This design was run with modified .lib files in place of the original ASAP7 PDK's. Gate delays, capacitances and power were changed (see the excerpt below), so these are not the results of the original ASAP7. The PDK's .lef, .gds and wire RC files are unchanged.

==> config.mk <==
export PLATFORM = asap7
export DESIGN_NAME = wdt_supervisor
export DESIGN_NICKNAME = d
export VERILOG_FILES = /design/src/rtl/wdt_pkg.sv /design/src/rtl/wdt_window_channel.sv /design/src/rtl/wdt_supervisor.sv
export SDC_FILE = /design/constraint.sdc
export NUM_CORES = 1
export LEC_CHECK = 0
export ABC_AREA = 0
export BUFFER_PORTS_ARGS = -buffer_cell BUFx2_ASAP7_75t_R
export CORE_ASPECT_RATIO = 0.75
export CORE_MARGIN = 1.5
export CORE_UTILIZATION = 56
export CORNER = TC
export CTS_BUF_LIST = BUFx4_ASAP7_75t_R
export CTS_CLUSTER_DIAMETER = 10
export DETAILED_ROUTE_END_ITERATION = 8
export GPL_TIMING_DRIVEN = 0
export PLACE_DENSITY = 0.8
export SLEW_MARGIN = 15
export SYNTH_ARGS = -nofsm -noshare
export SYNTH_HDL_FRONTEND = slang
export SYNTH_HIERARCHICAL = 1
export SYNTH_MINIMUM_KEEP_SIZE = 0
export SYNTH_SLANG_ARGS = --single-unit
export TC_NLDM_LIB_FILES = /design/modified/asap7sc7p5t_AO_RVT_TT_nldm_211120.lib /design/modified/asap7sc7p5t_INVBUF_RVT_TT_nldm_220122.lib /design/modified/asap7sc7p5t_OA_RVT_TT_nldm_211120.lib /design/modified/asap7sc7p5t_SIMPLE_RVT_TT_nldm_211120.lib /design/modified/asap7sc7p5t_SEQ_RVT_TT_nldm_220123.lib
==> constraint.sdc <==
# times in ps, capacitances in fF
create_clock -name clk -period 747 [get_ports clk]
set_input_delay 0 -clock clk [delete_from_list [all_inputs] [get_ports clk]]
set_output_delay 0 -clock clk [all_outputs]
set_load 10 [all_outputs]
==> src/rtl/wdt_pkg.sv <==
// Shared encodings for the window-watchdog supervisor: FSM state codes
// and per-channel violation classification.
package wdt_pkg;

    localparam int STATE_W = 3;

    localparam logic [STATE_W-1:0] IDLE  = 3'd0;
    localparam logic [STATE_W-1:0] ARMED = 3'd1;
    localparam logic [STATE_W-1:0] WARN  = 3'd2;
    localparam logic [STATE_W-1:0] RESET = 3'd3;
    localparam logic [STATE_W-1:0] FAULT = 3'd4;

    typedef enum logic [STATE_W-1:0] {
        ST_IDLE  = IDLE,
        ST_ARMED = ARMED,
        ST_WARN  = WARN,
        ST_RESET = RESET,
        ST_FAULT = FAULT
    } state_t;

    typedef enum logic [1:0] {
        VIOL_NONE  = 2'd0,
        VIOL_EARLY = 2'd1,
        VIOL_LATE  = 2'd2
    } viol_t;

endpackage

==> src/rtl/wdt_window_channel.sv <==
// One windowed kick counter: counts while running and enabled, saturates at
// COUNT, and classifies each cycle as valid kick, early kick or late timeout.
module wdt_window_channel
    import wdt_pkg::*;
#(
    parameter int LENGTH    = 5,
    parameter int COUNT     = 20,
    parameter int THRESHOLD = 10
) (
    input  logic  clk,
    input  logic  reset_n,
    input  logic  run,
    input  logic  en,
    input  logic  kick,
    input  logic  clr,
    output viol_t viol,
    output logic  valid
);

    logic [LENGTH-1:0] cnt;
    logic [LENGTH-1:0] cnt_next;
    logic              active;
    logic              at_limit;
    logic              in_window;

    always_comb begin
        active    = run & en;
        at_limit  = (cnt == LENGTH'(COUNT));
        in_window = (cnt >= LENGTH'(THRESHOLD));
        valid     = active & kick & in_window;

        viol = VIOL_NONE;
        if (active && kick && !in_window) begin
            viol = VIOL_EARLY;
        end else if (active && !kick && at_limit) begin
            viol = VIOL_LATE;
        end

        // clr is the supervisor's recovery kick: restart regardless of window
        cnt_next = cnt;
        if (!active || clr || valid) begin
            cnt_next = '0;
        end else if (!at_limit) begin
            cnt_next = cnt + LENGTH'(1);
        end
    end

    always_ff @(posedge clk or negedge reset_n) begin
        if (!reset_n) begin
            cnt <= '0;
        end else begin
            cnt <= cnt_next;
        end
    end

endmodule

==> src/rtl/wdt_supervisor.sv <==
// Multi-channel window watchdog: escalates violations through WARN (grace),
// bounded RESET retries, then a latched FAULT cleared by clear_fault.
module wdt_supervisor
    import wdt_pkg::*;
#(
    parameter int NCH       = 4,
    parameter int LENGTH    = 5,
    parameter int COUNT     = 20,
    parameter int THRESHOLD = 10,
    parameter int GRACE     = 8,
    parameter int RST_LEN   = 4,
    parameter int MAX_RETRY = 3
) (
    input  logic               clk,
    input  logic               reset_n,
    input  logic               enable,
    input  logic [NCH-1:0]     ch_en,
    input  logic [NCH-1:0]     kick,
    input  logic               clear_fault,
    output logic               irq,
    output logic [NCH-1:0]     timeout_ch,
    output logic               rst_req,
    output logic               fault,
    output logic [STATE_W-1:0] state,
    output logic [1:0]         retry_cnt
);

    localparam int GW = (GRACE > 1) ? $clog2(GRACE) : 1;
    localparam int RW = (RST_LEN > 1) ? $clog2(RST_LEN) : 1;

    state_t         cur;
    state_t         nxt;
    logic [GW-1:0]  grace;
    logic [GW-1:0]  grace_next;
    logic [RW-1:0]  rcnt;
    logic [RW-1:0]  rcnt_next;
    logic [1:0]     retry_next;
    logic [NCH-1:0] tc_next;
    logic [NCH-1:0] seen;
    logic [NCH-1:0] seen_next;
    logic [NCH-1:0] viol_vec;
    logic [NCH-1:0] valid_vec;
    logic [NCH-1:0] flag_kick;
    viol_t          viol [NCH];
    logic           run;

    assign run       = (cur == ST_ARMED) || (cur == ST_WARN);
    assign flag_kick = (cur == ST_WARN) ? (kick & ch_en & timeout_ch) : '0;

    for (genvar i = 0; i < NCH; i++) begin : g_ch
        wdt_window_channel #(
            .LENGTH   (LENGTH),
            .COUNT    (COUNT),
            .THRESHOLD(THRESHOLD)
        ) u_ch (
            .clk    (clk),
            .reset_n(reset_n),
            .run    (run),
            .en     (ch_en[i]),
            .kick   (kick[i]),
            .clr    (flag_kick[i]),
            .viol   (viol[i]),
            .valid  (valid_vec[i])
        );
        assign viol_vec[i] = (viol[i] != VIOL_NONE);
    end

    always_comb begin
        nxt        = cur;
        tc_next    = timeout_ch;
        grace_next = grace;
        rcnt_next  = rcnt;
        retry_next = retry_cnt;
        seen_next  = seen;

        case (cur)
            ST_IDLE: begin
                seen_next = '0;
                if (enable) nxt = ST_ARMED;
            end
            ST_ARMED, ST_WARN: begin
                // A recovery kick on a flagged channel masks its own early report
                tc_next   = (timeout_ch | viol_vec) & ~flag_kick;
                seen_next = seen | (valid_vec & ch_en);
                if (cur == ST_ARMED) begin
                    if ((seen_next & ch_en) == ch_en) retry_next = '0;
                    if (tc_next != '0) begin
                        nxt        = ST_WARN;
                        grace_next = '0;
                    end
                end else if (tc_next == '0) begin
                    nxt = ST_ARMED;
                end else if (grace == GW'(GRACE - 1)) begin
                    nxt        = ST_RESET;
                    rcnt_next  = '0;
                    retry_next = retry_cnt + 2'd1;
                end else begin
                    grace_next = grace + GW'(1);
                end
            end
            ST_RESET: begin
                if (rcnt == RW'(RST_LEN - 1)) begin
                    tc_next   = '0;
                    seen_next = '0;
                    nxt       = (retry_cnt == 2'(MAX_RETRY)) ? ST_FAULT : ST_ARMED;
                end else begin
                    rcnt_next = rcnt + RW'(1);
                end
            end
            ST_FAULT: begin
                if (clear_fault) begin
                    nxt        = ST_IDLE;
                    retry_next = '0;
                end
            end
            default: nxt = ST_IDLE;
        endcase

        // Dropping enable abandons any escalation except a latched fault
        if (!enable && (cur == ST_ARMED || cur == ST_WARN || cur == ST_RESET)) begin
            nxt        = ST_IDLE;
            tc_next    = '0;
            retry_next = '0;
            seen_next  = '0;
        end
    end

    always_ff @(posedge clk or negedge reset_n) begin
        if (!reset_n) begin
            cur        <= ST_IDLE;
            timeout_ch <= '0;
            grace      <= '0;
            rcnt       <= '0;
            retry_cnt  <= '0;
            seen       <= '0;
        end else begin
            cur        <= nxt;
            timeout_ch <= tc_next;
            grace      <= grace_next;
            rcnt       <= rcnt_next;
            retry_cnt  <= retry_next;
            seen       <= seen_next;
        end
    end

    assign state   = cur;
    assign irq     = (cur == ST_WARN);
    assign rst_req = (cur == ST_RESET) || (cur == ST_FAULT);
    assign fault   = (cur == ST_FAULT);

endmodule

==> asap7_excerpts/config.mk <==
# Some lines of asap7/config.mk
# The design's config.mk overrides what is set with ?=.
export DONT_USE_CELLS          = *x1p*_ASAP7* *xp*_ASAP7*
export DONT_USE_CELLS          += SDF* ICG*
export MIN_ROUTING_LAYER       ?= M2
export MIN_CLK_ROUTING_LAYER   ?= M4
export MAX_ROUTING_LAYER       ?= M7
==> asap7_excerpts/tech.lef <==
# Some lines of asap7/lef/asap7_tech_1x_201209.lef
LAYER M2
  TYPE ROUTING ;
  DIRECTION HORIZONTAL ;
  WIDTH 0.018 ;
  PITCH 0.045 0.036 ;
END M2
LAYER M3
  TYPE ROUTING ;
  DIRECTION VERTICAL ;
  PITCH 0.036 ;
  WIDTH 0.018 ;
END M3
LAYER M4
  TYPE ROUTING ;
  DIRECTION HORIZONTAL ;
  PITCH 0.048 ;
  WIDTH 0.024 ;
END M4
LAYER M5
  TYPE ROUTING ;
  DIRECTION VERTICAL ;
  PITCH 0.048 ;
  WIDTH 0.024 ;
END M5
LAYER M6
  TYPE ROUTING ;
  DIRECTION HORIZONTAL ;
  PITCH 0.064 ;
  WIDTH 0.032 ;
END M6
LAYER M7
  TYPE ROUTING ;
  DIRECTION VERTICAL ;
  PITCH 0.064 ;
  WIDTH 0.032 ;
  TYPE ROUTING ;
  DIRECTION VERTICAL ;
END M7
# Some lines of asap7/lef/asap7sc7p5t_28_R_1x_220121a.lef
SITE asap7sc7p5t
  CLASS CORE ;
  SIZE 0.054 BY 0.270 ;
END asap7sc7p5t
==> asap7_excerpts/setRC.tcl <==
# Some lines of asap7/setRC.tcl
# Resistance in kohm and capacitance in fF, per um of wire. Final timing uses extracted values instead.
set_layer_rc -layer M2 -resistance 4.62311E-02 -capacitance 1.84542E-01
set_layer_rc -layer M3 -resistance 3.63251E-02 -capacitance 1.53955E-01
set_layer_rc -layer M4 -resistance 2.03083E-02 -capacitance 1.89434E-01
set_layer_rc -layer M5 -resistance 1.93005E-02 -capacitance 1.71593E-01
set_layer_rc -layer M6 -resistance 1.18619E-02 -capacitance 1.76146E-01
set_layer_rc -layer M7 -resistance 1.25311E-02 -capacitance 1.47030E-01
set_wire_rc -signal -resistance 3.23151E-02 -capacitance 1.73323E-01
set_wire_rc -clock -resistance 5.13971E-02 -capacitance 1.44549E-01
==> asap7_excerpts/modified/cells.lib <==
/* Modified .lib (not the original ASAP7 values) */
/* Excerpt of the modified library that the flow read. It holds, for a selection of cell families,
   the type with the most instances after synthesis (run 1). Some cells of the worst setup path
   after synthesis (run 1) are included. Delay tables are given for some arcs of that path, cut to
   the rows and columns near its slews and loads. Of an arc's conditions, only those that set its
   delay on the path are kept. The other tables are samples, cut to their first index points. Units
   and nominal conditions, the same in each file, are given once. Everything else is left out. */
/* /design/modified/asap7sc7p5t_AO_RVT_TT_nldm_211120.lib (modified) */
library (asap7sc7p5t_AO_RVT_TT_nldm_211120) {
  delay_model : table_lookup;
  capacitive_load_unit (1,ff);
  leakage_power_unit : "1pW";
  time_unit : "1ps";
  voltage_unit : "1V";
  nom_voltage : 0.7;
  lu_table_template (delay_template_7x7_x1) {
    variable_1 : input_net_transition;
    variable_2 : total_output_net_capacitance;
  }
  cell (AO21x2_ASAP7_75t_R) {
    area : 0.10206;
    leakage_power () {
      value : 214.562;
    }
    pin (Y) {
      direction : output;
      function : "(A1 * A2) + (B)";
    }
    pin (A1) {
      direction : input;
      capacitance : 0.634226;
    }
    pin (A2) {
      direction : input;
      capacitance : 0.651852;
    }
    pin (B) {
      direction : input;
      capacitance : 0.652588;
    }
  }
  cell (AO32x1_ASAP7_75t_R) {
    area : 0.11664;
    pin (Y) {
      direction : output;
      function : "(A1 * A2 * A3) + (B1 * B2)";
      timing () {
        related_pin : "A3";
        timing_sense : positive_unate;
        timing_type : combinational;
        when : "(A1 * A2 * B1 * !B2)";
        cell_rise (delay_template_7x7_x1) {
          index_1 ("10, 20, 40");
          index_2 ("0.72, 1.44, 2.88");
          values ( \
            "36.7743, 42.5312, 52.4634", \
            "39.4714, 45.2173, 55.1597", \
            "44.0622, 49.8691, 59.9182" \
          );
        }
      }
    }
    pin (A1) {
      direction : input;
      capacitance : 0.572735;
    }
    pin (A2) {
      direction : input;
      capacitance : 0.475234;
    }
    pin (A3) {
      direction : input;
      capacitance : 0.530473;
    }
    pin (B1) {
      direction : input;
      capacitance : 0.505078;
    }
    pin (B2) {
      direction : input;
      capacitance : 0.457292;
    }
  }
}
/* /design/modified/asap7sc7p5t_INVBUF_RVT_TT_nldm_220122.lib (modified) */
library (asap7sc7p5t_INVBUF_RVT_TT_nldm_211120) {
  lu_table_template (delay_template_7x7_x1) {
    variable_1 : input_net_transition;
    variable_2 : total_output_net_capacitance;
  }
  cell (BUFx2_ASAP7_75t_R) {
    area : 0.0729;
    leakage_power () {
      value : 110.505;
    }
    pin (Y) {
      direction : output;
      function : "A";
    }
    pin (A) {
      direction : input;
      capacitance : 0.683877;
    }
  }
  cell (BUFx3_ASAP7_75t_R) {
    area : 0.08748;
    pin (Y) {
      direction : output;
      function : "A";
      timing () {
        related_pin : "A";
        timing_sense : positive_unate;
        timing_type : combinational;
        cell_fall (delay_template_7x7_x1) {
          index_1 ("40, 80, 160");
          index_2 ("5.76, 11.52");
          values ( \
            "60.5755, 72.3629", \
            "76.3719, 88.5625", \
            "98.205, 110.866" \
          );
        }
      }
    }
    pin (A) {
      direction : input;
      capacitance : 0.805875;
    }
  }
  cell (INVx1_ASAP7_75t_R) {
    area : 0.04374;
    leakage_power () {
      value : 76.7382;
    }
    pin (Y) {
      direction : output;
      function : "!A";
      timing () {
        related_pin : "A";
        timing_sense : negative_unate;
        timing_type : combinational;
        cell_rise (delay_template_7x7_x1) {
          index_1 ("40, 80, 160");
          index_2 ("0.72, 1.44");
          values ( \
            "31.3798, 41.3972", \
            "42.1676, 56.2466", \
            "57.1304, 76.6094" \
          );
        }
      }
    }
    pin (A) {
      direction : input;
      capacitance : 0.539337;
    }
  }
}
/* /design/modified/asap7sc7p5t_OA_RVT_TT_nldm_211120.lib (modified) */
library (asap7sc7p5t_OA_RVT_TT_nldm_211120) {
  lu_table_template (delay_template_7x7_x1) {
    variable_1 : input_net_transition;
    variable_2 : total_output_net_capacitance;
  }
  cell (OA211x2_ASAP7_75t_R) {
    area : 0.11664;
    pin (Y) {
      direction : output;
      function : "(A1 * B * C) + (A2 * B * C)";
      timing () {
        related_pin : "A2";
        timing_sense : positive_unate;
        timing_type : combinational;
        cell_fall (delay_template_7x7_x1) {
          index_1 ("40, 80");
          index_2 ("1.44, 2.88");
          values ( \
            "62.4074, 68.148", \
            "78.3423, 84.3771" \
          );
        }
      }
    }
    pin (A1) {
      direction : input;
      capacitance : 0.453926;
    }
    pin (A2) {
      direction : input;
      capacitance : 0.480724;
    }
    pin (B) {
      direction : input;
      capacitance : 0.366245;
    }
    pin (C) {
      direction : input;
      capacitance : 0.376142;
    }
  }
  cell (OAI21x1_ASAP7_75t_R) {
    area : 0.11664;
    leakage_power () {
      value : 130.279;
    }
    pin (Y) {
      direction : output;
      function : "(!A1 * !A2) + (!B)";
    }
    pin (A1) {
      direction : input;
      capacitance : 1.03453;
    }
    pin (A2) {
      direction : input;
      capacitance : 0.885822;
    }
    pin (B) {
      direction : input;
      capacitance : 1.16314;
    }
  }
}
/* /design/modified/asap7sc7p5t_SIMPLE_RVT_TT_nldm_211120.lib (modified) */
library (asap7sc7p5t_SIMPLE_RVT_TT_nldm_211120) {
  lu_table_template (delay_template_7x7_x1) {
    variable_1 : input_net_transition;
    variable_2 : total_output_net_capacitance;
  }
  power_lut_template (power_template_7x7_x1) {
    variable_1 : input_transition_time;
    variable_2 : total_output_net_capacitance;
  }
  cell (AND2x2_ASAP7_75t_R) {
    area : 0.08748;
    pin (Y) {
      direction : output;
      function : "(A * B)";
      timing () {
        related_pin : "B";
        timing_sense : positive_unate;
        timing_type : combinational;
        cell_fall (delay_template_7x7_x1) {
          index_1 ("10, 20, 40");
          index_2 ("2.88, 5.76, 11.52");
          values ( \
            "46.1904, 56.4627, 75.2994", \
            "53.28, 63.5806, 82.3268", \
            "66.0207, 76.2895, 95.1849" \
          );
        }
      }
    }
    pin (A) {
      direction : input;
      capacitance : 0.618657;
    }
    pin (B) {
      direction : input;
      capacitance : 0.673692;
    }
  }
  cell (AND3x1_ASAP7_75t_R) {
    area : 0.08748;
    leakage_power () {
      value : 75.57;
    }
    pin (Y) {
      direction : output;
      function : "(A * B * C)";
      internal_power () {
        related_pin : "C";
        rise_power (power_template_7x7_x1) {
          index_1 ("5, 10, 20");
          index_2 ("0.72, 1.44, 2.88");
          values ( \
            "0.149032, 0.155533, 0.162521", \
            "0.144131, 0.150335, 0.157364", \
            "0.136906, 0.142534, 0.146026" \
          );
        }
      }
    }
    pin (A) {
      direction : input;
      capacitance : 0.754886;
    }
    pin (B) {
      direction : input;
      capacitance : 0.707859;
    }
    pin (C) {
      direction : input;
      capacitance : 0.706931;
    }
  }
  cell (MAJx2_ASAP7_75t_R) {
    area : 0.13122;
    leakage_power () {
      value : 235.969;
    }
    pin (Y) {
      direction : output;
      function : "(A * B) + (A * C) + (B * C)";
      timing () {
        related_pin : "A";
        timing_sense : positive_unate;
        timing_type : combinational;
        cell_rise (delay_template_7x7_x1) {
          index_1 ("5, 10");
          index_2 ("1.44, 2.88, 5.76");
          values ( \
            "33.1459, 39.0275, 49.0141", \
            "35.4022, 41.2721, 51.2582" \
          );
        }
      }
    }
    pin (A) {
      direction : input;
      capacitance : 0.537856;
    }
    pin (B) {
      direction : input;
      capacitance : 1.01494;
    }
    pin (C) {
      direction : input;
      capacitance : 0.863109;
    }
  }
  cell (NAND2x1_ASAP7_75t_R) {
    area : 0.08748;
    leakage_power () {
      value : 98.5343;
    }
    pin (Y) {
      direction : output;
      function : "(!A) + (!B)";
      timing () {
        related_pin : "A";
        timing_sense : negative_unate;
        timing_type : combinational;
        cell_rise (delay_template_7x7_x1) {
          index_1 ("20, 40, 80, 160");
          index_2 ("1.44, 2.88, 5.76");
          values ( \
            "29.6321, 38.8492, 56.971", \
            "40.0061, 50.7894, 69.0801", \
            "55.059, 69.4443, 92.1881", \
            "76.0814, 95.6989, 127.172" \
          );
        }
      }
      internal_power () {
        related_pin : "B";
        rise_power (power_template_7x7_x1) {
          index_1 ("5, 10, 20");
          index_2 ("0.72, 1.44");
          values ( \
            "0.279209, 0.290316", \
            "0.268224, 0.276926", \
            "0.257358, 0.263979" \
          );
        }
      }
    }
    pin (A) {
      direction : input;
      capacitance : 1.20802;
    }
    pin (B) {
      direction : input;
      capacitance : 1.2082;
    }
  }
  cell (NOR2x1_ASAP7_75t_R) {
    area : 0.08748;
    leakage_power () {
      value : 70.574;
    }
    pin (Y) {
      direction : output;
      function : "(!A * !B)";
    }
    pin (A) {
      direction : input;
      capacitance : 0.901224;
    }
    pin (B) {
      direction : input;
      capacitance : 0.915462;
    }
  }
  cell (NOR2x2_ASAP7_75t_R) {
    area : 0.1458;
    pin (Y) {
      direction : output;
      function : "(!A * !B)";
      timing () {
        related_pin : "A";
        timing_sense : negative_unate;
        timing_type : combinational;
        cell_rise (delay_template_7x7_x1) {
          index_1 ("10, 20, 40");
          index_2 ("1.44, 2.88");
          values ( \
            "18.3656, 23.2532", \
            "22.3596, 27.8188", \
            "27.6904, 34.2438" \
          );
        }
      }
    }
    pin (A) {
      direction : input;
      capacitance : 1.73771;
    }
    pin (B) {
      direction : input;
      capacitance : 1.84575;
    }
  }
  cell (OR3x1_ASAP7_75t_R) {
    area : 0.08748;
    leakage_power () {
      value : 73.102;
    }
    pin (Y) {
      direction : output;
      function : "(A) + (B) + (C)";
      timing () {
        related_pin : "A";
        timing_sense : positive_unate;
        timing_type : combinational;
        cell_rise (delay_template_7x7_x1) {
          index_1 ("5, 10");
          index_2 ("0.72, 1.44, 2.88");
          values ( \
            "15.8326, 19.4743, 26.395", \
            "17.8267, 21.4615, 28.3932" \
          );
        }
      }
    }
    pin (A) {
      direction : input;
      capacitance : 0.556018;
    }
    pin (B) {
      direction : input;
      capacitance : 0.519878;
    }
    pin (C) {
      direction : input;
      capacitance : 0.520147;
    }
  }
  cell (TIEHIx1_ASAP7_75t_R) {
    area : 0.04374;
    leakage_power () {
      value : 1.22757;
    }
    pin (H) {
      direction : output;
      function : "1";
    }
  }
  cell (XOR2x2_ASAP7_75t_R) {
    area : 0.16038;
    leakage_power () {
      value : 217.758;
    }
    pin (Y) {
      direction : output;
      function : "(A * !B) + (!A * B)";
      timing () {
        related_pin : "B";
        timing_sense : positive_unate;
        timing_type : combinational;
        when : "!A";
        cell_fall (delay_template_7x7_x1) {
          index_1 ("40, 80");
          index_2 ("1.44, 2.88");
          values ( \
            "72.5128, 79.9933", \
            "88.3085, 96.1991" \
          );
        }
      }
    }
    pin (A) {
      direction : input;
      capacitance : 1.04975;
    }
    pin (B) {
      direction : input;
      capacitance : 1.10812;
    }
  }
}
/* /design/modified/asap7sc7p5t_SEQ_RVT_TT_nldm_220123.lib (modified) */
library (asap7sc7p5t_SEQ_RVT_TT_nldm_220123) {
  lu_table_template (delay_template_7x7) {
    variable_1 : input_net_transition;
    variable_2 : total_output_net_capacitance;
  }
  power_lut_template (passive_power_template_7x1) {
    variable_1 : input_transition_time;
  }
  cell (DFFASRHQNx1_ASAP7_75t_R) {
    area : 0.37908;
    leakage_power () {
      value : 380.893;
    }
    pin (QN) {
      direction : output;
      function : "IQN";
      timing () {
        related_pin : "CLK";
        timing_sense : non_unate;
        timing_type : rising_edge;
        cell_fall (delay_template_7x7) {
          index_1 ("5, 10");
          index_2 ("2.88, 5.76, 11.52");
          values ( \
            "94.7747, 113.71, 144.187", \
            "97.213, 116.148, 146.632" \
          );
        }
      }
    }
    pin (CLK) {
      direction : input;
      capacitance : 0.476786;
      internal_power () {
        when : "(!D * !RESETN * !SETN * !QN)";
        rise_power (passive_power_template_7x1) {
          index_1 ("5, 10");
          values ( \
            "0.413872, 0.409367" \
          );
        }
      }
    }
    pin (D) {
      direction : input;
      capacitance : 0.578529;
    }
    pin (RESETN) {
      direction : input;
      capacitance : 0.761984;
    }
    pin (SETN) {
      direction : input;
      capacitance : 1.11183;
    }
    ff (IQN,IQNN) {
      clear : "!SETN";
      clocked_on : "CLK";
      next_state : "!D";
      preset : "!RESETN";
    }
  }
}
The following results are with the modified .lib, not the original.
## Word-level counts from Yosys, hierarchy flattened

Cells that the tools add are included.

| storage, ports and cells | value |
|---|---|
| flip-flop bits (word level) | 38 |
| input bits | 12 |
| output and inout port bits | 12 |
| logic and storage cells | 179 |

| operators by class | value |
|---|---|
| $add $sub $neg | 7 |
| $lt $le $gt $ge | 4 |
| eq/ne operators | 31 |
| multiplexer cells | 48 |
| bitwise gates (word level) | 20 |
| reductions and logical operators | 59 |

Operator list:

| cell | count |
|---|---|
| 5-bit 2-to-1 mux | 8 |
| 3-bit 2-to-1 mux | 13 |
| 2-bit 2-to-1 mux | 18 |
| 5-bit by 1-bit adder with 5-bit output (second input constant) | 4 |
| 4-bit bitwise AND | 5 |
| 5-bit == test (second input constant) | 4 |
| 5-bit by 4-bit greater-or-equal comparator with 1-bit output (second input constant) | 4 |
| 2-bit != test (second input constant) | 10 |
| 1-bit logical AND | 17 |
| 4-bit 2-to-1 mux | 4 |
| 4-bit != test (second input constant) | 4 |
| 5-bit AND reduction | 3 |
| 1-bit logical NOT | 13 |
| 1-bit bitwise AND | 12 |
| 3-bit one-hot mux with 4 select lines | 1 |
| 4-bit one-hot mux with 3 select lines | 1 |
| 1-bit logical OR | 11 |
| 2-bit nonzero test | 5 |
| 4-bit OR | 2 |
| 2-bit one-hot mux with 2 select lines | 2 |
| 4-bit one-hot mux with 2 select lines | 1 |
| 4-bit nonzero test | 2 |
| 3-bit by 2-bit == test with 1-bit output (second input constant) | 2 |
| 3-bit == test (second input constant) | 2 |
| other kinds (16) | 21 |

## Depth between registers and ports, before layout

Gate-level depths: netlist (run 1).

| logic depth | value |
|---|---|
| depth after elaboration | 15 |
| gate-level depth with buffers | 12 |
| mapped depth without buffers | 11 |

## By module

The synthesis (run 1) kept the hierarchy.

Modules (own cells, without submodules):

| module | times used | cells each | area each (um^2) | sequential area each (um^2) |
|---|---|---|---|---|
| wdt_supervisor | 1 | 159 | 19.552 | 6.823 |
| wdt_window_channel | 4 | 28 | 4.301 | 1.895 |

## Worst setup path after synthesis (run 1)

OpenSTA, ideal clock, no wires.

| timing path | value |
|---|---|
| kind | flip-flop to flip-flop |
| start point | register cur[1] (netlist: state[1]) |
| end point | register rcnt[1] |
| library setup time | 39.1 ps |
| arrival | 753.3 ps |
| required time | 707.9 ps |
| slack | -45.4 ps |
| stages on the path, launching flop included | 12 |
| path buffers | 1 |
| period minus slack after synthesis | 792.4 ps |
| cells stage by stage | DFFASRHQNx1 BUFx3 XOR2x2 AND2x2 NAND2x1 NOR3x1 INVx1 AO32x1 AND4x2 NOR2x1 OA211x2 NOR2x2 |

RTL lines:

| what | line | text |
|---|---|---|
| start: declaration | wdt_supervisor.sv:31 | `state_t cur;` |
| start signal: assignment | wdt_supervisor.sv:137 | `cur <= nxt;` |
| end signal: assignment | wdt_supervisor.sv:140 | `rcnt <= rcnt_next;` |
| end: declaration | wdt_supervisor.sv:35 | `logic [RW-1:0] rcnt;` |

## The excerpt's cells in the synthesized netlist (run 1)

Instances and area:

| cell type | count | area of all instances (um^2) |
|---|---|---|
| DFFASRHQNx1 | 38 | 14.405 |
| INVx1 | 35 | 1.531 |
| NAND2x1 | 22 | 1.925 |
| AND3x1 | 21 | 1.837 |
| OR3x1 | 12 | 1.050 |
| NOR2x1 | 11 | 0.962 |
| OAI21x1 | 10 | 1.166 |
| AND2x2 | 10 | 0.875 |
| XOR2x2 | 9 | 1.443 |
| AO21x2 | 8 | 0.816 |
| OA211x2 | 6 | 0.700 |
| AO32x1 | 5 | 0.583 |
| TIEHIx1 | 5 | 0.219 |
| BUFx2 | 3 | 0.219 |
| NOR2x2 | 2 | 0.292 |
| BUFx3 | 2 | 0.175 |
| MAJx2 | 1 | 0.131 |
| types not in the excerpt (21) | 71 | 8.427 |
| all cells | 271 | 36.756 |

## Slew, load and delay along the worst setup path after synthesis (run 1)

OpenSTA, ideal clock, no wires.

| launch | value |
|---|---|
| kind | flip-flop to flip-flop |
| clock arrival at the launching flip-flop | 0.0 ps |

Arcs:

| cell type | arc | transitions | input transition (ps) | fanout | load capacitance (fF) | arc delay (ps) | arrival at the output (ps) |
|---|---|---|---|---|---|---|---|
| DFFASRHQNx1 | CLK->QN | rise->fall | 0.0 | 2 | 3.34 | 95.3 | 95.3 |
| BUFx3 | A->Y | fall->fall | 57.9 | 10 | 7.87 | 72.0 | 167.4 |
| XOR2x2 | B->Y | fall->fall | 41.2 | 2 | 1.36 | 72.6 | 240.0 |
| AND2x2 | B->Y | fall->fall | 24.9 | 12 | 10.05 | 80.7 | 320.6 |
| NAND2x1 | A->Y | fall->rise | 74.5 | 3 | 3.01 | 67.9 | 388.5 |
| NOR3x1 | B->Y | rise->fall | 75.5 | 1 | 0.54 | 42.8 | 431.3 |
| INVx1 | A->Y | fall->rise | 40.3 | 1 | 0.53 | 28.8 | 460.2 |
| AO32x1 | A3->Y | rise->rise | 31.8 | 2 | 1.26 | 46.5 | 506.7 |
| AND4x2 | C->Y | rise->rise | 29.2 | 8 | 7.12 | 107.4 | 614.1 |
| NOR2x1 | A->Y | rise->fall | 80.7 | 2 | 1.51 | 50.3 | 664.4 |
| OA211x2 | A2->Y | fall->fall | 52.0 | 1 | 1.74 | 68.4 | 732.8 |
| NOR2x2 | A->Y | fall->rise | 26.0 | 1 | 0.58 | 20.5 | 753.3 |

| at the end point | value |
|---|---|
| arrival | 753.3 ps |
| required time | 707.9 ps |
| slack | -45.4 ps |

The following results are with the modified .lib, not the original.
==> impl_metrics.yaml, run 1 <==
setup_path:
  crit_chain: "XOR2x2, AND2x6, AND5x1, INVx1, AO32x1, AND4x2, AO21x2, AO21x1, OAI22x1"
  crit_family: "simple AND/OR/NAND/NOR gates"
  cp_slowest_cell: "DFFASRHQNx1"
  r2r_start: "state[0]"
  critPathLaunchType: "register"
  r2r_cells: 9
  cpPeakStageDelay_ps: 112
  worstPathMaxFanout: 8
  worstPathRequired_ps: 831
  r2r_end: "retry_cnt[1]"
  path_buf_inv: 1
  cp-startpoint: "state[0]"
  worstSetupEndpointType: "register"
  critical_path_arrival_ps: 804
  criticalPathCategory: "reg -> reg"
  rrSetupSlack_ps: 28
sta:
  drv_slew: 0
  relSlewSlack_pct: 60.5
  period_needed_ps: 719
  rsz0062_at_grt: "no"
  hold_violations: 0
  fin_ws_ps: 27.7
  min_period_over_period_pct: 96.3
  tightest_slew_ps: 126
  skew_ps: 6.74
  timing.fmax_mhz: 1390
  finalSetupViolCount: 0
floorplan:
  rows: 25
  fp.dieW_um: 12.4
  fp.dieH_um: 10.0
  coreArea_um2: 63.1
  floorplan.initialDensity_pct: 58.3
  die-area_um2: 124
  num_io_pins: 24
detailed_routing:
  dr_wl_m3_um: 310
  wl_um: 683
  wl_m2_um: 282
  vias: 2781
  wire_per_inst_um: 1.69
  drt_pre_antenna_iters: 3
  drt_iter0_drc: 60
  via_per_inst: 6.90
  m4WireLength_um: 75
  ant_nets: 0
  drc: 0
power_and_ir_drop:
  power_mw: 0.370
  p_leak_nw: 31.4
  power_per_cell_area_nw_per_um2: 8390
  vdd_drop_max_v: 0.00238
job:
  cap_violations: 0
global_route:
  grt_max_degree: 39
  grt_pass1_vias: 2421
  grt_overflow_total: 0
  grtUsageTotal_pct: 6.88
  grt_pass1_wl_um: 1120
hold_path:
  min_from: "kick[0]"
  min_to: "g_ch[0].u_ch/cnt[1]"
  min_path_type: "in -> reg"
  hold_depth: 4
placed_design:
  dp_slack_ps: -45.8
  dp_hpwl_um: 505
  gp_congestion: 0.521
  placed_cells: 376
  postPlaceCellArea_um2: 41.6
  port-buffer-count: 22
clock_network:
  cts_tree: "built"
  cts_buffers: 5
  clk_pin_slew_ps: 41
  htree_levels: 2
  root_buffer: "BUFx4"
  insertion_delay_ps: 107
  max-clock-path-buffers: 2
  cts_num_sinks: 38
cells_and_area:
  design_area_um2: 44.1
  utilization_pct: 69.9
  n_antenna_cell: 0
  syn_to_final_growth_pct: 20.0
  fillers: 356
  final_cells: 403
  drive_gt1_share_pct: 36.0
  nNetsFinal: 364
logic_synthesis:
  synth_cell_types: 38
  syn_inst: 271
  ys_seq_elements: 38
  ys_warn_count: 36
  synth_area_per_cell_um2: 0.136
  seq_area_frac_synth_pct: 39.2
  syn_area_um2: 36.8
outcome:
  status: "finished clean"
==> placed cells by master (no fill, tap or decap), drive strengths merged, types with 2 or more instances in the layout <==
master and instances:
AND2 11, AND3 22, AND4 14, AND5 5, AO21 16, AO22 2
AO32 5, AO33 2, AOI21 7, AOI211 5, AOI22 2, BUF 51
DFFASRHQN 38, INV 41, NAND2 22, NOR2 13, NOR3 4, OA21 2
OA211 6, OAI21 10, OR2 4, OR3 12, OR4 8, TIEHI 38
XOR2 9
==> area by class of cell <==
| type | instances | area, µm² | share of cell area (%) |
|---|---|---|---|
| Tap cell | 50 | 1.46 | 3.31 |
| Clock inverter | 3 | 0.175 | 0.397 |
| Buffer | 4 | 0.379 | 0.860 |
| Clock buffer | 5 | 0.510 | 1.16 |
| Tie cell | 38 | 1.66 | 3.77 |
| Inverter | 38 | 1.76 | 4.00 |
| Sequential cell | 38 | 14.4 | 32.7 |
| Timing Repair Buffer | 42 | 3.35 | 7.61 |
| Multi-Input combinational cell | 185 | 20.4 | 46.2 |
==> cell families (layout without fill, tap and decap cells) <==
logic type | count (synthesis) | after routing | synth area share [%]
compound gates | 59 | 59 | 19.0
xor+xnor | 10 | 10 | 4.36
fa+ha+maj | 1 | 1 | 0.357
buf+inv | 44 | 92 | 6.23
flops | 38 | 38 | 39.2
other cells | 5 | 38 | 0.595
simple gates | 114 | 115 | 30.2
==> stage by stage <==
step / hold WS, ps / TNS, ps
6_report: 7.65 / 0
5_1_grt: 10.6 / 0
4_1_cts: 7.50 / 0
3_5_place_dp: 39.1 / -257
3_3_place_gp: 67.7 / -198
2_1_floorplan: -29.8 / 0
==> worst register-to-register path, delay by kind of cell, from the launching register on <==
family | cells | stage delay (ps)
AND/OR/NAND/NOR | 3 | 245
flip-flops | 1 | 112
AO/OA/AOI/OAI | 4 | 207
buffers and inverters | 1 | 23
XOR/XNOR | 1 | 110
==> report_power, final <==
| group | switching, mW | internal, mW | leakage, nW |
|---|---|---|---|
| registers | 0.0212 | 0.0975 | 7.51 |
| logic | 0.118 | 0.101 | 23.2 |
| clock network | 0.0205 | 0.0118 | 0.714 |
| total | 0.159 | 0.211 | 31.4 |
==> registers in the layout, summed over array words and instances, names as in the netlist <==
register,cells
retry_cnt,2
rcnt,2
state,3
g_ch.u_ch/cnt,20
timeout_ch,4
grace,3
seen,4
==> metal layers <==
metal	vias up	track usage, %	share of wire (%)
M1	1079	-	-
M2	1515	18.0	41
M3	173	11.8	45
M4	14	2.43	11
M5	0	1.52	2.2
M6	0	0	0
M7	-	0	0
==> what timing repair did <==
item,4_1_cts,5_1_grt
endpoints found under the hold margin,45,0
gates cloned,1,0
endpoints found under the setup margin,9,8
hold buffers,12,0
pin swaps,5,5
setup buffers,8,0
==> Yosys cell counts <==
cell         count  area (µm²)
TIEHIx1          5       0.219
XNOR2x2          1       0.160
INVx5            1       0.102
AO22x1           2       0.262
XOR2x2           9        1.44
AO21x2           8       0.816
OAI22x1          1       0.146
AND5x1           5       0.583
AND3x2           1       0.102
AOI22x1          2       0.292
NOR2x2           2       0.292
INVx2            2       0.117
NOR3x1           4       0.642
OR4x2            4       0.467
OR3x1           12        1.05
AOI211x1         5       0.875
NAND2x1         22        1.92
AO33x2           2       0.292
BUFx3            2       0.175
AND2x2          10       0.875
AND4x1           1       0.102
NOR2x1          11       0.962
BUFx6f           1       0.146
AND3x1          21        1.84
OR4x1            4       0.408
MAJx2            1       0.131
AO221x1          1       0.146
AOI21x1          7       0.816
OA211x2          6       0.700
OR2x2            4       0.350
BUFx2            3       0.219
DFFASRHQNx1     38        14.4
OA21x2           2       0.204
INVx1           35        1.53
OAI21x1         10        1.17
AO21x1           8       0.700
AND4x2          13        1.52
AO32x1           5       0.583
==> how the worst max path moves through the flow <==
| stage | endpoint | cells after the start |
|---|---|---|
| floorplan | retry_cnt[0] | 10 |
| global placement | rcnt[1] | 11 |
| detailed placement | rcnt[1] | 11 |
| CTS | grace[0] | 11 |
| global route | grace[0] | 10 |
| finish | retry_cnt[1] | 9 |
Note: power is estimated with default switching activity, not from simulation.
==> run 2: changes to the inputs <==
--- a/config.mk
+++ b/config.mk
@@ -19,7 +19,5 @@
 export SLEW_MARGIN = 15
 export SYNTH_ARGS = -nofsm -noshare
 export SYNTH_HDL_FRONTEND = slang
-export SYNTH_HIERARCHICAL = 1
-export SYNTH_MINIMUM_KEEP_SIZE = 0
 export SYNTH_SLANG_ARGS = --single-unit
 export TC_NLDM_LIB_FILES = /design/modified/asap7sc7p5t_AO_RVT_TT_nldm_211120.lib /design/modified/asap7sc7p5t_INVBUF_RVT_TT_nldm_220122.lib /design/modified/asap7sc7p5t_OA_RVT_TT_nldm_211120.lib /design/modified/asap7sc7p5t_SIMPLE_RVT_TT_nldm_211120.lib /design/modified/asap7sc7p5t_SEQ_RVT_TT_nldm_220123.lib
The following results are with the modified .lib, not the original.
==> impl_metrics.yaml, run 2 <==
outcome:
  status: "finished clean"
cells_and_area:
  drive_gt1_share_pct: 33.9
  final_cells: 392
  final_cell_mix: "BUFx2, DFFASRHQNx1, TIEHIx1"
  fillers: 322
  nNetsFinal: 353
  largest_reg_flops: 20
  top_regs: "g_ch.u_ch.cnt: 20 flops, seen: 4 flops, timeout_ch: 4 flops"
  n_antenna_cell: 0
  mostFrequentLayoutCell: "BUFx2"
  top_register: "g_ch.u_ch.cnt"
  syn_to_final_growth_pct: 19.1
detailed_routing:
  vias: 2670
  drc: 0
  wl_um: 664
  via_per_inst: 6.81
  wire_per_inst_um: 1.69
  ant_nets: 0
  drt_pre_antenna_iters: 3
  drt_iter0_drc: 71
logic_synthesis:
  synth_most_common_cell: "DFFASRHQNx1"
  netlist.area_leader.share_pct: 40.1
  syn_area_um2: 36.0
  seq_area_frac_synth_pct: 40.1
  ys_async_sr_fraction_pct: 100
  synth_top_area_cell: "DFFASRHQNx1"
  ys_seq_elements: 38
  synth_area_leaders: "DFFASRHQNx1, AND3x1, AO21x1"
  ys_warn_count: 1
  syn_inst: 256
  synthTopCellsByCount: "DFFASRHQNx1, INVx1, AND3x1, AO21x1, NAND2x1"
  synth-main-ff-cell: "DFFASRHQNx1"
  synth_area_per_cell_um2: 0.140
  synth_cell_types: 38
setup_path:
  critPathLaunchType: "register"
  r2r_start: "state[1]"
  worstPathMaxFanout: 8
  worstSetupEndpointType: "register"
  worstPathRequired_ps: 837
  path_buf_inv: 1
  cpPeakStageDelay_ps: 147
  crit_family: "compound AO/OA/AOI/OAI gates"
  cp-startpoint: "state[1]"
  crit_chain: "XOR2x2, NAND3x2, AO222x2, OA211x2, NAND2x2, OA211x2, BUFx2"
  critical_path_arrival_ps: 727
  cp_slowest_cell: "XOR2x2"
  critPathMostFrequentCell: "OA211x2"
  criticalPathCategory: "reg -> reg"
sta:
  relSlewSlack_pct: 63.4
  hold_violations: 0
  timing.fmax_mhz: 1570
  rsz0062_at_grt: "no"
  drv_slew: 0
  period_needed_ps: 636
  skew_ps: 6.51
  tightest_slew_ps: 117
  fin_ws_ps: 111
  finalSetupViolCount: 0
  min_period_over_period_pct: 85.2
  tns_ps: 0
placed_design:
  port-buffer-count: 22
  gp_congestion: 0.525
  placed_cells: 365
  dp_slack_ps: 114
  dp_hpwl_um: 498
clock_network:
  cts_setup_buffers: 0
  max-clock-path-buffers: 2
  holdBufCountCts: 19
  clk_pin_slew_ps: 40
  cts_buffers: 5
  cts_tree: "built"
  insertion_delay_ps: 107
  htree_levels: 2
  cts_num_sinks: 38
  root_buffer: "BUFx4"
floorplan:
  die-area_um2: 122
  num_io_pins: 24
  fp.dieW_um: 12.3
  coreArea_um2: 62.3
  fp.dieH_um: 9.94
  rows: 25
  floorplan.initialDensity_pct: 57.7
power_and_ir_drop:
  p_int_mw: 0.185
  vdd_drop_max_v: 0.00249
  power.share.combinational_pct: 56.2
  p_sw_mw: 0.136
  p_leak_nw: 30.3
  power_frac_seq_pct: 33.7
  power.share.switching_pct: 42.4
  clkPwrFrac_pct: 10.1
  power_per_cell_area_nw_per_um2: 7520
hold_path:
  min_path_type: "in -> reg"
  min_from: "kick[1]"
global_route:
  grt_overflow_total: 0
  grt_pass1_vias: 2455
  grt_max_degree: 39
  grtUsageTotal_pct: 6.92
  grt_pass1_wl_um: 1130
job:
  cap_violations: 0
run 2: cell types whose count changed in the layout (fill, tap and decap cells not counted), sizes merged, moves of 6 or more:
cell	delta
INV	-11
OA21	+10
AND4	-10
NAND3	+6
run 2: kinds of logic after synthesis:
| logic type | share of synthesized area, % |
|---|---|
| buffers and inverters | 5.35 |
| AND/OR/NAND/NOR | 27.6 |
| other | 0.122 |
| XOR/XNOR | 4.01 |
| AO/OA/AOI/OAI | 22.9 |
| flip-flops | 40.1 |
run 2: metal layers:
metal  vias up  wire length (µm)  GRT usage, %
M1        1034                 -             -
M2        1450               267          17.2
M3         169               305          12.7
M4          17                77          2.36
M5           0                13          1.61
M6           0                 0             0
M7           -                 0             0
run 2: final timing paths:
kind	endpoint	slack, ps	cells past startpoint
min in group asynchronous	g_ch[0].u_ch.cnt[2]	18	5
worst max-delay path	state[1]	111	7
worst min-delay path	seen[1]	3	4
max in group asynchronous	g_ch[3].u_ch.cnt[3]	683	5
worst min register to register	timeout_ch[1]	90	1
worst max register to register	state[1]	111	7
run 2: final cells by class:
cell class	count	area [µm²]	share of cell area, %
Buffer	8	0.700	1.63
Clock buffer	5	0.510	1.19
Clock inverter	3	0.175	0.409
Inverter	27	1.22	2.86
Multi-Input combinational cell	182	19.6	45.7
Sequential cell	38	14.4	33.6
Tap cell	50	1.46	3.40
Tie cell	38	1.66	3.88
Timing Repair Buffer	41	3.11	7.25
run 2: metrics by stage:
step | cell area [µm²] | hold slack [ps] | util [%] | power [mW]
6_report | 42.8 | 2.66 | 68.7 | 0.322
5_1_grt | 42.8 | 4.77 | 68.7 | 0.332
4_1_cts | 42.8 | 2.14 | 68.7 | 0.322
3_5_place_dp | 40.6 | 38.9 | 65.2 | 0.290
3_3_place_gp | 40.6 | 65.0 | 65.2 | 0.289
2_1_floorplan | 37.6 | -29.8 | - | 0.268
run 2: tightest hold or removal path, cell delays in order:
cell     delay (ps)
BUFx2            35
INVx1            28
AOI21x1          28
AO32x1           48
run 2: power by group through the flow:
stage | Clock (mW) | Sequential, mW | Combinational, mW
2_1_floorplan | 0 | 0.109 | 0.159
4_1_cts | 0.0328 | 0.108 | 0.181
5_1_grt | 0.0345 | 0.110 | 0.188
3_5_place_dp | 0 | 0.111 | 0.179
3_3_place_gp | 0 | 0.111 | 0.178
6_report | 0.0325 | 0.109 | 0.181
==> run 3: changes to the inputs <==
--- a/config.mk
+++ b/config.mk
@@ -14,7 +14,6 @@
 export CTS_BUF_LIST = BUFx4_ASAP7_75t_R
 export CTS_CLUSTER_DIAMETER = 10
 export DETAILED_ROUTE_END_ITERATION = 8
-export GPL_TIMING_DRIVEN = 0
 export PLACE_DENSITY = 0.8
 export SLEW_MARGIN = 15
 export SYNTH_ARGS = -nofsm -noshare
The following results are with the modified .lib, not the original.
==> impl_metrics.yaml, run 3 (same netlist as run 2, synthesis figures left out) <==
sta:
  timing.fmax_mhz: 1560
  skew_ps: 6.63
  min_period_over_period_pct: 85.7
  tns_ps: 0
  hold_violations: 0
  finalSetupViolCount: 0
  tightest_slew_ps: 210
  drv_slew: 0
  relSlewSlack_pct: 34.3
  rsz0062_at_grt: "no"
  period_needed_ps: 640
floorplan:
  fp.dieH_um: 9.94
  fp.dieW_um: 12.3
  num_io_pins: 24
  floorplan.initialDensity_pct: 57.7
  coreArea_um2: 62.3
  rows: 25
  die-area_um2: 122
global_route:
  use_m4_pct: 2.10
  grt_use_m3_pct: 12.7
  grt_pass1_wl_um: 1110
  grtUsagem2_pct: 17.3
  grt_max_degree: 39
  grt_pass1_vias: 2393
  grt_overflow_total: 0
  top_usage_layer: "M2"
  grtUsageTotal_pct: 6.87
detailed_routing:
  m4WireLength_um: 75
  wl_m2_um: 277
  drt_iter0_drc: 77
  wire_per_inst_um: 1.77
  wl_um: 685
  ant_nets: 0
  dr_wl_m3_um: 321
  via_per_inst: 6.95
  drt_pre_antenna_iters: 3
  vias: 2684
  drc: 0
placed_design:
  port-buffer-count: 23
  dp_hpwl_um: 505
  gp_congestion: 0.534
setup_path:
  critical_path_arrival_ps: 747
  worstPathMaxFanout: 8
  criticalPathCategory: "reg -> reg"
  worstSetupEndpointType: "register"
  r2r_cells: 7
  critPathLaunchType: "register"
  worstPathRequired_ps: 854
hold_path:
  min_path_type: "in -> reg"
  hold_depth: 4
cells_and_area:
  n_antenna_cell: 0
  syn_to_final_growth_pct: 17.4
  mostFrequentLayoutCell: "BUFx2"
  top_regs: "g_ch.u_ch.cnt: 20 flops, seen: 4 flops, timeout_ch: 4 flops"
  drive_gt1_share_pct: 32.4
  nNetsFinal: 347
  top_register: "g_ch.u_ch.cnt"
  largest_reg_flops: 20
  final_cell_mix: "BUFx2, DFFASRHQNx1, TIEHIx1"
  fillers: 345
power_and_ir_drop:
  p_int_mw: 0.182
  clkPwrFrac_pct: 10.3
  power_per_cell_area_nw_per_um2: 7540
  power.share.combinational_pct: 55.0
  power_mw: 0.318
  vdd_drop_max_v: 0.00237
  power.share.switching_pct: 42.8
  p_leak_nw: 29.5
  power_frac_seq_pct: 34.7
  p_sw_mw: 0.136
clock_network:
  htree_levels: 2
  cts_resized: 0
  root_buffer: "BUFx4"
  clk_pin_slew_ps: 42
  cts_buffers: 5
  cts_tree: "built"
  cts_num_sinks: 38
  holdBufCountCts: 17
  max-clock-path-buffers: 2
  insertion_delay_ps: 107
  cts_setup_buffers: 0
outcome:
  status: "finished clean"
job:
  cap_violations: 0
run 3: cell count changes in the layout (fill, tap and decap cells not counted):
| cell | delta |
|---|---|
| INVx2 | -1 |
| BUFx2 | -4 |
| BUFx8 | -1 |
| BUFx4 | -1 |
| INVx3 | -1 |
| BUFx6f | -1 |
| INVx1 | +1 |
| INVx4 | +1 |
| BUFx3 | +1 |
run 3: cell type report:
cell class / instances / area [µm²] / area share (%)
clock buffer: 5 / 0.510 / 1.21
clock inverter: 3 / 0.175 / 0.415
inverter: 27 / 1.22 / 2.90
multi-input combinational: 182 / 19.6 / 46.4
sequential: 38 / 14.4 / 34.1
tap: 50 / 1.46 / 3.46
tie: 38 / 1.66 / 3.94
timing repair buffer: 43 / 3.18 / 7.53
run 3: power by group through the flow:
stage               Clock (mW)  Combinational (mW)  Sequential [mW]
floorplan                    0               0.159            0.109
global placement             0               0.172            0.113
detailed placement           0               0.173            0.113
CTS                     0.0328               0.175            0.110
global route            0.0343               0.181            0.112
finish                  0.0327               0.175            0.110
run 3: worst max-delay path: stages, from the launching register on:
cell	delay (ps)
DFFASRHQNx1	134
INVx3	68
AND3x1	116
AO222x2	86
OA211x2	62
AND4x1	82
AOI211x1	28
AO221x1	62
run 3: stage by stage:
stage / instances / hold slack (ps) / setup slack [ps] / area (µm²) / util (%)
after CTS: 386 / 1.20 / 112 / 42.2 / 67.7
after global routing: 386 / 5.83 / 90.1 / 42.2 / 67.7
after detailed placement: 361 / 68.0 / 120 / 40.3 / 64.6
after floorplan: 293 / -29.8 / 95.9 / 37.6 / -
final: 386 / 3.30 / 107 / 42.2 / 67.7
after global placement: 361 / 66.6 / 125 / 40.3 / 64.6
run 3: worst paths after layout:
path                       slack (ps)                   to     startpoint
min reg2reg                        96        timeout_ch[1]  timeout_ch[1]
min                                 3              seen[1]        kick[1]
max reg2reg                       107             state[0]       state[1]
max                               107             state[0]       state[1]
min in group asynchronous          13  g_ch[0].u_ch.cnt[1]        reset_n
max in group asynchronous         680  g_ch[2].u_ch.cnt[4]        reset_n
run 3: per-layer routing:
metal / share of wire, % / vias to the layer above
M7: 0 / -
M6: 0 / 0
M5: 1.6 / 0
M4: 11 / 15
M3: 47 / 166
M2: 40 / 1481
M1: - / 1022
